`config.mk`:
```
export PLATFORM = ihp-sg13g2
export DESIGN_NAME = filt_out_decim
export DESIGN_NICKNAME = d
export VERILOG_FILES = /design/src/rtl/filt_out_decim_pkg.sv /design/src/rtl/filt_out_decim_sync_fifo.sv /design/src/rtl/filt_out_decim.sv
export SDC_FILE = /design/constraint.sdc
export NUM_CORES = 1
export LEC_CHECK = 0
export ABC_AREA = 1
export BUFFER_PORTS_ARGS = -buffer_cell sg13g2_buf_2
export CAP_MARGIN = 20
export CELL_PAD_IN_SITES_DETAIL_PLACEMENT = 1
export CELL_PAD_IN_SITES_GLOBAL_PLACEMENT = 2
export CORE_ASPECT_RATIO = 1.4
export CORE_MARGIN = 20
export CORE_UTILIZATION = 39
export DETAILED_ROUTE_END_ITERATION = 7
export MAX_ROUTING_LAYER = Metal4
export PLACE_DENSITY = 0.81
export SYNTH_ARGS = -nofsm -noshare
export SYNTH_HDL_FRONTEND = slang
export SYNTH_SLANG_ARGS = --single-unit
```
`constraint.sdc`:
```
create_clock -name clock -period 1.7 [get_ports clock]
set_input_delay 0.51 -clock clock [delete_from_list [all_inputs] [get_ports clock]]
set_output_delay 0.51 -clock clock [all_outputs]
set_load 0.03 [all_outputs]
```
`src/rtl/filt_out_decim_pkg.sv`:
```
// Shared constants and types for the filter output decimator.
// Optional drop counter is enabled by defining FILT_DECIM_DROP_CNT_EN.
package filt_out_decim_pkg;

  localparam int NB_DATA_DEF    = 8;
  localparam int DECIM_LOG2_DEF = 2;
  localparam int DECIM_LOG2_MIN = 1;
  localparam int DECIM_LOG2_MAX = 4;
  localparam int FIFO_DEPTH_DEF = 4;

  // Frame phase is derived from the frame counter, not stored.
  typedef enum logic {
    PH_ACCUM = 1'b0,
    PH_DUMP  = 1'b1
  } phase_e;

endpackage

```
`src/rtl/filt_out_decim_sync_fifo.sv`:
```
// Single-clock show-ahead FIFO; head entry is always visible on o_data.
module filt_out_decim_sync_fifo
  import filt_out_decim_pkg::*;
#(
  parameter int WIDTH = NB_DATA_DEF,
  parameter int DEPTH = FIFO_DEPTH_DEF
) (
  input  logic                     clock,
  input  logic                     i_rst,
  input  logic                     i_push,
  input  logic [WIDTH-1:0]         i_data,
  input  logic                     i_pop,
  output logic [WIDTH-1:0]         o_data,
  output logic                     o_empty,
  output logic                     o_full,
  output logic [$clog2(DEPTH):0]   o_level
);

  localparam int PTR_W = $clog2(DEPTH);
  localparam int LVL_W = PTR_W + 1;

  logic [WIDTH-1:0] mem [DEPTH];
  logic [PTR_W-1:0] wr_ptr;
  logic [PTR_W-1:0] rd_ptr;
  logic [LVL_W-1:0] level;
  logic             wr_en;
  logic             rd_en;

  assign o_empty = (level == '0);
  assign o_full  = (level == LVL_W'(DEPTH));
  assign o_level = level;
  assign rd_en   = i_pop & ~o_empty;
  // A push into a full FIFO is only legal when a pop frees a slot on the same edge.
  assign wr_en   = i_push & (~o_full | rd_en);
  assign o_data  = o_empty ? '0 : mem[rd_ptr];

  always_ff @(posedge clock) begin
    if (wr_en) begin
      mem[wr_ptr] <= i_data;
    end
  end

  always_ff @(posedge clock or posedge i_rst) begin
    if (i_rst) begin
      wr_ptr <= '0;
      rd_ptr <= '0;
      level  <= '0;
    end else begin
      if (wr_en) begin
        wr_ptr <= wr_ptr + PTR_W'(1);
      end
      if (rd_en) begin
        rd_ptr <= rd_ptr + PTR_W'(1);
      end
      case ({wr_en, rd_en})
        2'b10:   level <= level + LVL_W'(1);
        2'b01:   level <= level - LVL_W'(1);
        default: level <= level;
      endcase
    end
  end

endmodule

```
`src/rtl/filt_out_decim.sv`:
```
// Accumulate-and-dump decimator (factor 2**DECIM_LOG2) feeding a show-ahead output FIFO.
// Define FILT_DECIM_DROP_CNT_EN to add the saturating o_drop_cnt port.
module filt_out_decim
  import filt_out_decim_pkg::*;
#(
  parameter int NB_DATA    = NB_DATA_DEF,
  parameter int DECIM_LOG2 = DECIM_LOG2_DEF,
  parameter int FIFO_DEPTH = FIFO_DEPTH_DEF
) (
  input  logic                          clock,
  input  logic                          i_rst,
  input  logic [NB_DATA-1:0]            i_y,
  input  logic                          i_y_valid,
  output logic [NB_DATA-1:0]            o_data,
  output logic                          o_valid,
  input  logic                          i_ready,
  output logic                          o_drop,
  output logic [$clog2(FIFO_DEPTH):0]   o_level
`ifdef FILT_DECIM_DROP_CNT_EN
  ,
  output logic [7:0]                    o_drop_cnt
`endif
);

  localparam int ACC_W = NB_DATA + DECIM_LOG2;
  localparam int CNT_W = DECIM_LOG2;
  localparam logic [CNT_W-1:0] CNT_LAST = '1;

  logic signed [ACC_W-1:0] acc;
  logic signed [ACC_W-1:0] sum;
  logic [CNT_W-1:0]        cnt;
  logic [NB_DATA-1:0]      avg;
  logic [DECIM_LOG2-1:0]   sum_frac_unused;
  phase_e                  phase;
  logic                    dump;
  logic                    push;
  logic                    pop;
  logic                    fifo_empty;
  logic                    fifo_full;

  assign phase = (cnt == CNT_LAST) ? PH_DUMP : PH_ACCUM;
  assign sum   = acc + {{DECIM_LOG2{i_y[NB_DATA-1]}}, i_y};
  // Dropping the low bits of the sign-extended sum is the floor-toward-minus-infinity shift;
  // the remaining NB_DATA bits always hold the average without wrap.
  assign {avg, sum_frac_unused} = sum;

  assign dump    = i_y_valid & (phase == PH_DUMP);
  assign o_valid = ~fifo_empty;
  assign pop     = o_valid & i_ready;
  assign push    = dump & (~fifo_full | pop);
  assign o_drop  = dump & fifo_full & ~pop;

  always_ff @(posedge clock or posedge i_rst) begin
    if (i_rst) begin
      acc <= '0;
      cnt <= '0;
    end else if (i_y_valid) begin
      if (phase == PH_DUMP) begin
        acc <= '0;
        cnt <= '0;
      end else begin
        acc <= sum;
        cnt <= cnt + CNT_W'(1);
      end
    end
  end

  filt_out_decim_sync_fifo #(
    .WIDTH (NB_DATA),
    .DEPTH (FIFO_DEPTH)
  ) u_fifo (
    .clock   (clock),
    .i_rst   (i_rst),
    .i_push  (push),
    .i_data  (avg),
    .i_pop   (pop),
    .o_data  (o_data),
    .o_empty (fifo_empty),
    .o_full  (fifo_full),
    .o_level (o_level)
  );

`ifdef FILT_DECIM_DROP_CNT_EN
  always_ff @(posedge clock or posedge i_rst) begin
    if (i_rst) begin
      o_drop_cnt <= '0;
    end else if (o_drop && (o_drop_cnt != 8'hFF)) begin
      o_drop_cnt <= o_drop_cnt + 8'd1;
    end
  end
`endif

endmodule

```
### Yosys cells after proc, flatten, opt, wreduce, memory -nomap -nowiden

Memories as Yosys holds them, arrays and structs flattened.
Index checks and enable logic that the tools add are counted.

* memory bits (writable): 32
* bits of input ports: 12
* register bits: 19
* word-level logic and storage cells: 37
* memories: 1

* reductions and logical operators: 2
* add/subtract/negate cells: 6
* bitwise gates (word level): 12
* muxes and demuxes: 7
* equal/unequal tests: 4

Memory list
* u_fifo.mem: words 4, width 8, rd ports 1, clocked after memory_dff 0, wr ports 1, line filt_out_decim_sync_fifo.sv:22 `logic [WIDTH-1:0] mem [DEPTH];`

Operators by type and width (count)
* 10-bit adder: 1
* 10-bit 2-to-1 mux: 1
* 8-bit 2-to-1 mux: 1
* 1-bit AND: 7
* 2-bit by 1-bit adder with 2-bit output (second input constant): 3
* 3-bit one-hot mux with 2 select lines: 1
* 2-bit == test (second input constant): 2
* 3-bit by 1-bit adder with 3-bit output (second input constant): 1
* 3-bit == test (second input constant): 1
* 3-bit logical NOT: 1
* 1-bit 2-to-1 mux: 3
* 1-bit inverter: 3
* 3-bit by 1-bit subtractor with 3-bit output (second input constant): 1
* 2-bit by 1-bit == test with 1-bit output (second input constant): 1
* 2-bit 2-to-1 mux: 1
* 1-bit OR: 2
* 2-bit nonzero test: 1

### Logic depth before layout (Yosys ltp)

Gate-level depths: netlist of run 1.

* word-level depth: 8
* gate-level depth with buffers: 17
* mapped depth without buffers: 17

### Hierarchy

Synthesis of run 1 repeated with hierarchy kept, for this count alone.

* cell total of the unflattened synthesis: 324
* area, all modules: 4980.5 um^2

Modules (own cells, without submodules)
* filt_out_decim_sync_fifo: cells an instance 220, area each 3512.7 um^2, times used 1
* filt_out_decim: cells an instance 104, area each 1467.8 um^2, times used 1

### Least setup slack after synthesis of run 1

Ideal clock, no wire load.

* kind: input -> register
* start point: in i_y[0]
* end point: mem u_fifo.mem[0][7] (netlist bit)
* data required time: 1583 ps
* data arrival time: 1450 ps
* stages on the path: 16
* path slack: 132 ps
* buffers on the path: 0
* path through: nand2_2 > o21ai_1 > nand2_1 > nand2_2 > nand2_2 > nand2_2 > nand2_2 > nand2_2 > nand2_2 > nand2_2 > nand2_2 > nand2_2 > nand3_1 > nand3_1 > nand3_1 > nand2_1

* cells in the longest elaborated chain, start to end: 1

RTL lines
* start: declaration: line filt_out_decim.sv:12 `input logic [NB_DATA-1:0] i_y,`
* 10-bit adder: line filt_out_decim.sv:42 `assign sum = acc + {{DECIM_LOG2{i_y[NB_DATA-1]}}, i_y};`
* end: declaration: line filt_out_decim_sync_fifo.sv:22

No other way between the ends.

### Worst setup path in the final report of run 1

* start point: in i_y_valid
* end point: out o_drop

* cells in the longest elaborated chain, start to end: 3

RTL lines
* start: declaration: line filt_out_decim.sv:13 `input logic i_y_valid,`
* 1-bit AND: line filt_out_decim.sv:47 `assign dump = i_y_valid & (phase == PH_DUMP);`
* 1-bit AND (2 in a row): line filt_out_decim.sv:51 `assign o_drop = dump & fifo_full & ~pop;`
* end: declaration: line filt_out_decim.sv:17 `output logic o_drop,`

No other way between the ends.

==> summary by stage, run 1 <==
Critical path
The critical path start-end classification is input pin to output port. The worst setup path is launched from an input pin. The cell class contributing the biggest share of worst-path delay is buffers and inverters. STA classifies the critical path endpoint as an output port. On the worst path, the slowest cell contributes a delay of 0.16 ns. The worst-path maximum fanout is 4.

The highest-delay cell along the critical path is sg13g2_nor2_1. The worst path arrival time is 1.06 ns. The required time of the worst setup path is 1.19 ns.

Walking the worst path, the cells encountered are buf_2 -> inv_2 -> nor2_1 -> inv_1 -> nor2_1 -> buf_2. The count of buffering cells on the critical path with inverters included is 4.

Layout
The number of nets at the end of the flow is 406. The fraction of layout instances using a drive strength above 1 is 0.1662. The layout has 829 filler cells. Once layout is complete, the utilization of the core stands at 0.4869. The synthesis-to-layout area growth is 18.63%. The number of antenna repair diodes is 0.

The number of standard cells in the layout, taps in and fillers out is 397.

CTS
In this run the deepest clock path goes through 2 buffers. The clock network latency to the later pin of the worst-skew pair is 0.24 ns. After clock tree synthesis, the clock-pin slew on the worst setup and hold paths is 0.05 ns.

The total CTS buffers is 9. The deepest level of the CTS H-tree is 3. The cell at the root of the clock tree is sg13g2_buf_4.

The number of clock sinks seen by CTS is 51. The CTS tree is done.

Yosys
For this run, the register share of the synthesized area comes to 0.5268. Of the post-synthesis cell area, the part taken by muxes is 0. After synthesis, the largest family of logic cells by area is simple AND/OR/NAND/NOR gates.

The count of distinct cell types in the synthesized netlist is 20. Of the total synthesized cell area, the portion taken by AND, OR, NAND and NOR gates is 0.2154. The post-synthesis share of cell area spent on xor and xnor gates is 0.07039. The compound-gate portion of the synthesized area is 0.1377. The netlist area before placement is 4743 um^2. After synthesis, the mean cell area works out to 15.55 um^2. Synthesis produced a netlist whose cell count is 305. The synthesis warning total is 1.

The synthesized design contains 51 register bits.

Drt
Dividing the detail-routed via count by the number of cells gives 5.363. After detailed routing, the average wire length per cell comes to 22.17 um. The pre-antenna-repair detailed-routing pass consisted of 4 iterations.

The first routing iteration left 88 violations. Wires add up to 8.801 mm. The number of DRC violations after detailed routing is 0.

The total via count in the routed design is 2129. The residual antenna-violating net count after detailed routing is 0.

Pwr
In this run the static leakage power is 359.1 nW. The worst voltage drop across the vdd grid is 8.460 mV. In this run the power density over the cells is 916.0 nW/um^2.

Timing
Dividing the final minimum period by the clock period gives 0.9211. The fmax is 638.6 MHz. The max-slew violation count is 0. The post-route clock skew is 0.007448 ns. Setup repair after global routing left no endpoint under its margin.

The final setup violation count is 0. The worst-margin pin slew is 0.3090 ns. The shortest clock period the worst path allows after layout is 1.566 ns.

The number of max-fanout violations in the final report is 0. The tightest slew margin relative to the limit is 0.8768. The final number of hold-violating endpoints is 0.

Placement
The post-placement cell count is 382. Routability-driven placement finished with a final weighted congestion of 0.5942. The placed wire-length estimate is 6.845 mm. The number of buffers added on ports is 24.

Global route
The total congestion overflow is 0. The initial antenna violation count is 0. The total routing usage reported by global routing is 0.08069. The largest net degree at the start of global routing is 9. The number of global-route vias before repair is 2364. The global-route wire length before repair is 14.72 mm.

Floorplan
The die is 170.5 um tall. The placement row count is 33. In this run the standard cell core region covers 11560 um^2. The floorplan step defined a die boundary enclosing 22710 um^2. The number of tap instances is 0. The die width is 133.2 um. The boundary pin count is 25.

The initial utilization of the core area, before any placement, comes to 0.4104.

Job
The reported max-cap violation count is 0.

Worst hold path
The worst hold path belongs to the class flip-flop to flip-flop.

Outcome
The flow ran to the end, and the final reports show no timing, DRC or antenna violations.
[Yosys cell counts]
cell / count / area (um^2)
sg13g2_a21oi_1: 44 / 399.2
sg13g2_buf_1: 7 / 50.80
sg13g2_buf_2: 2 / 18.14
sg13g2_dfrbpq_1: 51 / 2498
sg13g2_inv_1: 28 / 152.4
sg13g2_inv_2: 1 / 7.258
sg13g2_nand2_1: 30 / 217.7
sg13g2_nand2_2: 13 / 141.5
sg13g2_nand2b_1: 16 / 145.2
sg13g2_nand3_1: 20 / 181.4
sg13g2_nand3b_1: 1 / 12.70
sg13g2_nor2_1: 33 / 239.5
sg13g2_nor2_2: 3 / 32.66
sg13g2_nor2b_1: 1 / 9.072
sg13g2_nor3_1: 1 / 9.072
sg13g2_nor3_2: 2 / 32.66
sg13g2_o21ai_1: 28 / 254.0
sg13g2_tiehi: 1 / 7.258
sg13g2_xnor2_1: 13 / 188.7
sg13g2_xor2_1: 10 / 145.2
[cell type report]
class	instances	area [um^2]	share of cell area
clock buffers	9	130.6	0.02322
clock inverters	5	27.22	0.004837
inverters	29	163.3	0.02902
multi-input cells	215	2012	0.3576
flip-flops and latches	51	2500	0.4444
tie cells	32	232.2	0.04128
repair buffers	56	560.7	0.09965
[timing repair]
item | in CTS | in global routing
gates resized for setup | 0 | 5
setup buffers | 0 | 1
hold buffers | 0 | 0
endpoints found under the setup margin | 0 | 10
endpoints found under the hold margin | 0 | 0
[power breakdown]
part	switching (mW)	internal (mW)
logic	1.20	0.812
registers	0.243	2.43
clock network	0.273	0.204
total	1.71	3.44
[registers in the layout, indices dropped and copies added (netlist names)]
name,flops
acc,10
u_fifo.wr_ptr,2
u_fifo.o_level,3
u_fifo.rd_ptr,2
u_fifo.mem,32
cnt,2
[final timing paths]
path,from,slack [ns],cells after the start,end
min in group asynchronous,i_rst,0.60,2,cnt[1]$_DFFE_PP0P_
max in group asynchronous,i_rst,0.83,3,acc[5]$_DFFE_PP0P_
worst min register to register,cnt[0]$_DFFE_PP0P_,0.29,1,cnt[0]$_DFFE_PP0P_
worst max-delay path,i_y_valid,0.13,6,o_drop
worst min-delay path,cnt[0]$_DFFE_PP0P_,0.29,1,cnt[0]$_DFFE_PP0P_
worst max register to register,acc[0]$_DFFE_PP0P_,0.25,16,u_fifo.mem[2][7]$_DFFE_PP_
[cells by family (layout without fill, tap and decap cells)]
kind of cell	Yosys count	after routing
compound gates	72	72
xor+xnor	23	23
buf+inv	38	99
flops	51	51
other cells	1	32
simple gates	120	120
[layer usage]
| layer | vias to the layer above | track usage | wire, um |
|---|---|---|---|
| Metal1 | 1182 | - | - |
| Metal2 | 936 | 0.1502 | 5028 |
| Metal5 | - | - | 0 |
| Metal3 | 11 | 0.08910 | 3730 |
| Metal4 | 0 | 0 | 42 |
[through the flow]
stage	power, mW	hold slack, ns	setup TNS, ns	setup WS (ns)	area, um^2
after floorplan	3.947	0.2591	0	0.1323	4968
after global placement	4.654	0.2737	-0.4652	-0.1058	5447
after detailed placement	4.724	0.2782	-0.7733	-0.1283	5447
after CTS	5.204	0.2953	0	0.03060	5605
after global routing	5.528	0.3097	0	0.01400	5626
final	5.154	0.2896	0	0.1342	5626
[layout by cell type, fill, tap and decap left out]
master | Yosys | layout
sg13g2_nor3_1 | 1 | 1
sg13g2_nand2_1 | 30 | 30
sg13g2_o21ai_1 | 28 | 28
sg13g2_nor2_1 | 33 | 32
sg13g2_nand2b_1 | 16 | 16
sg13g2_buf_8 | 0 | 6
sg13g2_nor2_2 | 3 | 4
sg13g2_xor2_1 | 10 | 10
sg13g2_nand3b_1 | 1 | 1
sg13g2_xnor2_1 | 13 | 13
sg13g2_nand2_2 | 13 | 13
sg13g2_nand3_1 | 20 | 20
sg13g2_buf_4 | 0 | 10
sg13g2_dfrbpq_2 | 0 | 1
sg13g2_a21oi_1 | 44 | 44
sg13g2_inv_2 | 1 | 3
sg13g2_buf_1 | 7 | 22
sg13g2_nor2b_1 | 1 | 1
sg13g2_buf_2 | 2 | 27
sg13g2_dfrbpq_1 | 51 | 50
sg13g2_inv_1 | 28 | 31
sg13g2_tiehi | 1 | 32
sg13g2_nor3_2 | 2 | 2
(Power assumes the default switching activity.)
==> run 2, diff against run 1 <==
--- a/config.mk
+++ b/config.mk
@@ -10,7 +10,7 @@
 export CAP_MARGIN = 20
 export CELL_PAD_IN_SITES_DETAIL_PLACEMENT = 1
 export CELL_PAD_IN_SITES_GLOBAL_PLACEMENT = 2
-export CORE_ASPECT_RATIO = 1.4
+export CORE_ASPECT_RATIO = 0.8
 export CORE_MARGIN = 20
 export CORE_UTILIZATION = 39
 export DETAILED_ROUTE_END_ITERATION = 7
==> run 2 against run 1 <==
Against the previous run: maximum frequency up 0.14%; clock power up 1%; total power down 0.11%; routed wire length up 3.0%; combinational power about the same; register-to-register slack better by 0.05 ns; cell area down 0.13%; critical path depth down 1; first-iteration DRC count down 34%; flip-flop and latch count unchanged; final cell count up 1.5%; largest cell class unchanged; highest routed layer unchanged.
==> summary by stage, run 2 (same netlist as run 1, synthesis figures left out) <==
Critical path
Data on the critical path arrives at its endpoint at 1.05 ns. Data on the critical path is required at its endpoint by 1.19 ns. STA classifies the critical path startpoint as a flip-flop.

The worst-path maximum fanout is 8. The nature of the critical path endpoint is an output port. The worst setup path is of the flip-flop to output port kind.

Worst hold path
The worst hold path belongs to the class flip-flop to flip-flop.

CTS
CTS built an H-tree with a depth of 3. The number of hold buffers added after CTS was 0. Clock tree synthesis found a total of 51 sinks. The number of clock buffers added by TritonCTS is 9. Once the clock tree was built, the setup fixing pass inserted 0 buffers. The clock network latency to the later pin of the worst-skew pair is 0.25 ns.

CTS placed an instance of sg13g2_buf_4 at the clock tree root. The CTS clock-pin slew for the worst setup and hold paths is 0.05 ns. The deepest clock path buffer count is 2. TritonCTS built the clock tree.

Layout
The number of antenna repair diodes is 0. In the final layout, the share of cells above drive strength 1 is 0.1613. The number of filler cells placed in the layout is 846.

The number of standard cells in the layout, taps in and fillers out is 403. The register with the most flip-flops in the layout has 32 of them. Leaving out fill and tap cells, the most frequent cells in the layout are 51 x sg13g2_dfrbpq_1, 44 x sg13g2_a21oi_1, 32 x sg13g2_nor2_1, 32 x sg13g2_tiehi, 31 x sg13g2_inv_1.

The synthesis-to-layout area growth is 18.48%. The most frequent standard cell in the layout excluding fill and tap cells is sg13g2_dfrbpq_1. The number of nets at the end of the flow is 412.

The register with the highest flop count is u_fifo.mem.

Global route
Entering global routing, the biggest net connects 9 pins. The number of global-route vias before repair is 2356. The initial antenna violation count is 0. The global-route wire length before repair is 14.44 mm. The total congestion overflow is 0. The total routing usage reported by global routing is 0.07946.

Timing
The max-slew violation count is 0. The post-route clock skew is 0.005265 ns. The worst hold-check slack is 0.2870 ns. The shortest clock period the worst path allows after layout is 1.564 ns.

In the finished design, the share of the clock period the worst path needs comes to 0.9198. Setup repair after global routing left no endpoint under its margin. At the pin with the least slew margin, the transition time is 0.3392 ns.

Static timing analysis puts the maximum clock frequency at 639.6 MHz. After layout, the worst setup slack is 0.1364 ns. The final number of hold-violating endpoints is 0. Setup violations remaining at the end of the flow were counted as 0. The total negative setup slack is 0 ns. The tightest slew margin relative to the limit is 0.8647.

The number of max-fanout violations in the final report is 0.

Drt
The total via count in the routed design is 2163. For this block, the routed nets add up to 9.062 mm of wire. Once detail routing completed, the nets flagged for antenna violations numbered 0. The vias per cell is 5.367. The number of DRC violations after detailed routing is 0. Dividing the detail-routed wire length by the instance count gives 22.49 um. The length of the first detailed-routing pass in iterations is 4. After the first detailed-routing iteration, the DRC count stood at 58.

Job
The tool flagged a number of max-cap violations equal to 0.

Placement
Detailed placement finished with a half-perimeter wire length of 7.128 mm. Once placement completed, the tool counted placed cells totaling 389. During placement, the flow inserted port buffers numbering 24. At the placement stage, the worst setup path has a slack of -0.04741 ns.

The final estimated routing congestion in global placement is 0.5867.

Floorplan
The floorplan step defined a die boundary enclosing 22640 um^2. The initial standard-cell utilization of the core is 0.4084. The floorplan has 25 rows. The boundary pin count is 25. The core region area is 11610 um^2. The flow inserted 0 tap cells.

In this run the horizontal extent of the chip is 163.3 um. In this run the vertical extent of the chip is 138.6 um.

Pwr
Power spread over the standard cell area amounts to 916.2 nW/um^2. The overall power is 5.148 mW. Across the VDD grid, the largest voltage drop is 14.81 mV.

The analysis attributes to cell leakage a power of 359.7 nW.

Outcome
The flow ran to the end, and the final reports show no timing, DRC or antenna violations.
## run 2: repair_timing
item | CTS | global route
setup endpoints to repair | 2 | 8
pin swaps | 0 | 0
gates cloned | 0 | 0
gates resized for setup | 2 | 9
## run 2: critical path: stages (launching register included)
cell,delay (ns)
sg13g2_dfrbpq_1,0.23
sg13g2_buf_1,0.19
sg13g2_a21oi_1,0.11
sg13g2_o21ai_1,0.05
sg13g2_a21oi_1,0.10
sg13g2_buf_2,0.13
## run 2: layout make-up
class,count,area [um^2],area share
Inverter,29,166.9,0.02971
Tie cell,32,232.2,0.04133
Sequential cell,51,2498,0.4446
Multi-Input combinational cell,215,2012,0.3581
Clock buffer,9,130.6,0.02325
Clock inverter,5,27.22,0.004843
Timing Repair Buffer,62,551.6,0.09816
## run 2: stage by stage
step             util  area [um^2]
2_1_floorplan       -         4968
3_3_place_gp   0.4670         5423
3_5_place_dp   0.4670         5423
4_1_cts        0.4809         5585
5_1_grt        0.4839         5619
6_report       0.4839         5619
## run 2: power breakdown
group | switching (mW) | internal (mW)
clock | 0.278 | 0.204
combinational | 1.20 | 0.793
sequential | 0.243 | 2.42
## run 2: path summary, 6_finish.rpt
check	start	to	slack, ns	cells after the start
worst max-delay path	u_fifo.rd_ptr[0]$_DFFE_PP0P_	o_data[6]	0.14	5
worst min-delay path	cnt[0]$_DFFE_PP0P_	cnt[0]$_DFFE_PP0P_	0.29	1
worst max register to register	acc[0]$_DFFE_PP0P_	u_fifo.mem[0][6]$_DFFE_PP_	0.30	17
worst min register to register	cnt[0]$_DFFE_PP0P_	cnt[0]$_DFFE_PP0P_	0.29	1
max in group asynchronous	i_rst	acc[4]$_DFFE_PP0P_	0.84	3
min in group asynchronous	i_rst	acc[0]$_DFFE_PP0P_	0.54	2
## run 2: per-layer routing
metal	track usage	vias up	wire, um
Metal5	-	-	0
Metal4	0	0	30
Metal3	0.09265	10	4048
Metal2	0.1421	956	4982
Metal1	-	1197	-
==> run 3, diff against run 2 <==
--- a/config.mk
+++ b/config.mk
@@ -11,8 +11,8 @@
 export CELL_PAD_IN_SITES_DETAIL_PLACEMENT = 1
 export CELL_PAD_IN_SITES_GLOBAL_PLACEMENT = 2
 export CORE_ASPECT_RATIO = 0.8
-export CORE_MARGIN = 20
 export CORE_UTILIZATION = 39
+export CTS_CLUSTER_DIAMETER = 60
 export DETAILED_ROUTE_END_ITERATION = 7
 export MAX_ROUTING_LAYER = Metal4
 export PLACE_DENSITY = 0.81
==> run 3 against run 2 <==
Against the previous run: sequential share of layout area rose by 0.45 points; die area fell by 6.6%; setup slack got worse by 0.0065 ns; register-to-register slack got worse by 0.02 ns; largest cell class unchanged; cell area fell by 0.94%; via count fell by 0.65%.
==> summary by stage, run 3 (same netlist as run 1, synthesis figures left out) <==
Critical path
Along the worst path, the maximum fanout reaches 8. The source of the worst register-to-register timing path is cnt[0]$_DFFE_PP0P_. Together, buffers and inverters on the worst path number 4. The critical path goes through inv_2 -> buf_2 -> buf_1 -> o21ai_1 -> a21oi_1 -> buf_2. The nature of the critical path endpoint is an output port. The highest-delay cell along the critical path is sg13g2_dfrbpq_2. On the worst path, the slowest cell contributes a delay of 0.23 ns. The critical path start-end classification is flip-flop to output port. Data on the critical path is required at its endpoint by 1.19 ns. At the worst endpoint, the arrival time is 1.06 ns. The most numerous cell on the critical path is sg13g2_buf_2. The cell class contributing the biggest share of worst-path delay is buffers and inverters. STA classifies the critical path startpoint as a flip-flop. The critical path startpoint is u_fifo.rd_ptr[0]$_DFFE_PP0P_.

Timing
The worst-margin pin slew is 0.3471 ns. Setup repair after global routing left no endpoint under its margin. Static timing analysis puts the maximum clock frequency at 636.9 MHz.

Setup violations remaining at the end of the flow were counted as 0. Hold timing on the final database bottoms out at a slack of 0.2903 ns. The max-slew violation count is 0. The worst pin sits at a relative slew slack of 0.8616. For the finished layout, the period the worst path requires is 1.570 ns. In the finished design, the share of the clock period the worst path needs comes to 0.9236.

The final number of hold-violating endpoints is 0. Across the routed clock network, the largest skew measured is 0.002852 ns. The total negative setup slack is 0 ns. The number of max-fanout violations in the final report is 0.

Layout
The final cell area excluding filler cells is 5567 um^2. In the final design database the tool counted 404 nets. The number of antenna repair diodes is 0. The library cells used most frequently in the layout, excluding fill and tap cells, are 50 x sg13g2_dfrbpq_1, 44 x sg13g2_a21oi_1, 32 x sg13g2_nor2_1, 32 x sg13g2_tiehi, 31 x sg13g2_inv_1. The flip-flop count of the largest register after layout is 32.

The most frequent standard cell in the layout excluding fill and tap cells is sg13g2_dfrbpq_1. The register with the highest flop count is u_fifo.mem. The synthesis-to-layout area growth is 17.37%. The fraction of layout instances using a drive strength above 1 is 0.1646.

CTS
At the later pin of the worst-skew pair, clock insertion delay measures 0.23 ns. The tree built by TritonCTS fans out to 51 sinks. The clock tree synthesis step divided the H-tree into 3 levels. TritonCTS created 9 clock buffers.

The CTS tree is done. The number of hold buffers added after CTS is 0. The cell at the root of the clock tree is sg13g2_buf_4. The post-cts gate resize count is 3.

The deepest clock path buffer count is 2. The buffer count from post-CTS setup fixing is 0. After clock tree synthesis, the clock-pin slew on the worst setup and hold paths is 0.05 ns.

Floorplan
The initialized floorplan defines 25 standard-cell rows. The number of tap instances is 0. The die covers 21150 um^2. In this run the vertical extent of the chip is 133.6 um.

The initial utilization of the core area, before any placement, comes to 0.4084. From left edge to right edge, the die measures 158.3 um. For this design the top-level I/O count stands at 25. The core region area is 11610 um^2.

Pwr
The design draws 5.116 mW. Summed over all cells, the static leakage comes to 364.2 nW. The worst voltage drop across the vdd grid is 9.227 mV.

In this run the power density over the cells is 919.1 nW/um^2.

Global route
The total congestion overflow is 0. The initial antenna violation count is 0. The first global-routing pass estimated 14.26 mm of wire.

The number of global-route vias before repair is 2326. For this run, the total global-route usage over all layers was measured as 0.08253. The largest net degree at the start of global routing is 9.

Drt
The vias per cell is 5.441. The final routed wire length divided by cell count is 22.13 um. After detailed routing, the total wire length is 8.740 mm. The detailed router finished its first iteration with 67 violations.

The residual antenna-violating net count after detailed routing is 0. The total via count in the routed design is 2149. The first TritonRoute pass finished after 4 iterations. In the routed design, unresolved DRC markers number 0.

Placement
Summed over all nets, the half-perimeter wirelength after detailed placement is 6.808 mm. Input and output buffers added on the ports amount to 24. The placed cell area is 5382 um^2. At the end of routability-driven placement, the weighted congestion stood at 0.5717.

Outcome
The flow ran to the end, and the final reports show no timing, DRC or antenna violations.

Job
The reported max-cap violation count is 0.

Worst hold path
The launch point of the worst hold path is cnt[1]$_DFFE_PP0P_. The worst hold path belongs to the class flip-flop to flip-flop.
==> run 3: cell count changes in the layout (fill, tap and decap cells not counted) <==
cell             previous run  this run
sg13g2_buf_1               28        21
sg13g2_buf_2               30        29
sg13g2_buf_4               11        10
sg13g2_buf_8                2         3
sg13g2_dfrbpq_1            51        50
sg13g2_dfrbpq_2             0         1
sg13g2_inv_2                2         3
sg13g2_inv_4                1         0
==> run 3: routing by layer <==
metal,routed length (um),GRT usage,up-vias
Metal1,-,-,1177
Metal2,4535,0.1327,964
Metal3,4178,0.1082,8
Metal4,26,0,0
Metal5,0,-,-
==> run 3: report_power, final <==
part | total (mW) | internal (mW) | switching [mW]
Sequential | 2.67 | 2.43 | 0.243
Combinational | 1.97 | 0.775 | 1.19
Clock | 0.480 | 0.205 | 0.275
Total | 5.12 | 3.41 | 1.71
==> run 3: path summary, 6_finish.rpt <==
check                                                endpoint  slack (ns)  cells after the start
worst max register to register     u_fifo.mem[3][6]$_DFFE_PP_        0.28                      9
worst min register to register             cnt[1]$_DFFE_PP0P_        0.29                      2
worst min-delay path                       cnt[1]$_DFFE_PP0P_        0.29                      2
max in group asynchronous                  acc[9]$_DFFE_PP0P_        0.85                      3
worst max-delay path                                o_data[1]        0.13                      6
min in group asynchronous       u_fifo.o_level[1]$_DFFE_PP0P_        0.60                      2
==> run 3: layout make-up <==
type	count	area [um^2]
multi-input combinational	215	2012
inverter	29	163.3
sequential	51	2500
clock inverter	5	27.22
clock buffer	9	130.6
fill	837	6046
timing repair buffer	54	500.8
tie	32	232.2
==> run 3: per-stage QoR <==
step                instances  worst slack, ns  utilization
finish                    395           0.1299       0.4794
global placement          381         -0.01530       0.4634
detailed placement        381         -0.05547       0.4634
CTS                       395         0.008483       0.4778
global route              395          0.01642       0.4794
floorplan                 336           0.1323            -
==> run 3: worst min-delay path: cells and delay by family, from the launching register on <==
kind	cells	cell delay, ns
flops	1	0.18
compound gates	1	0.05
simple gates	1	0.03
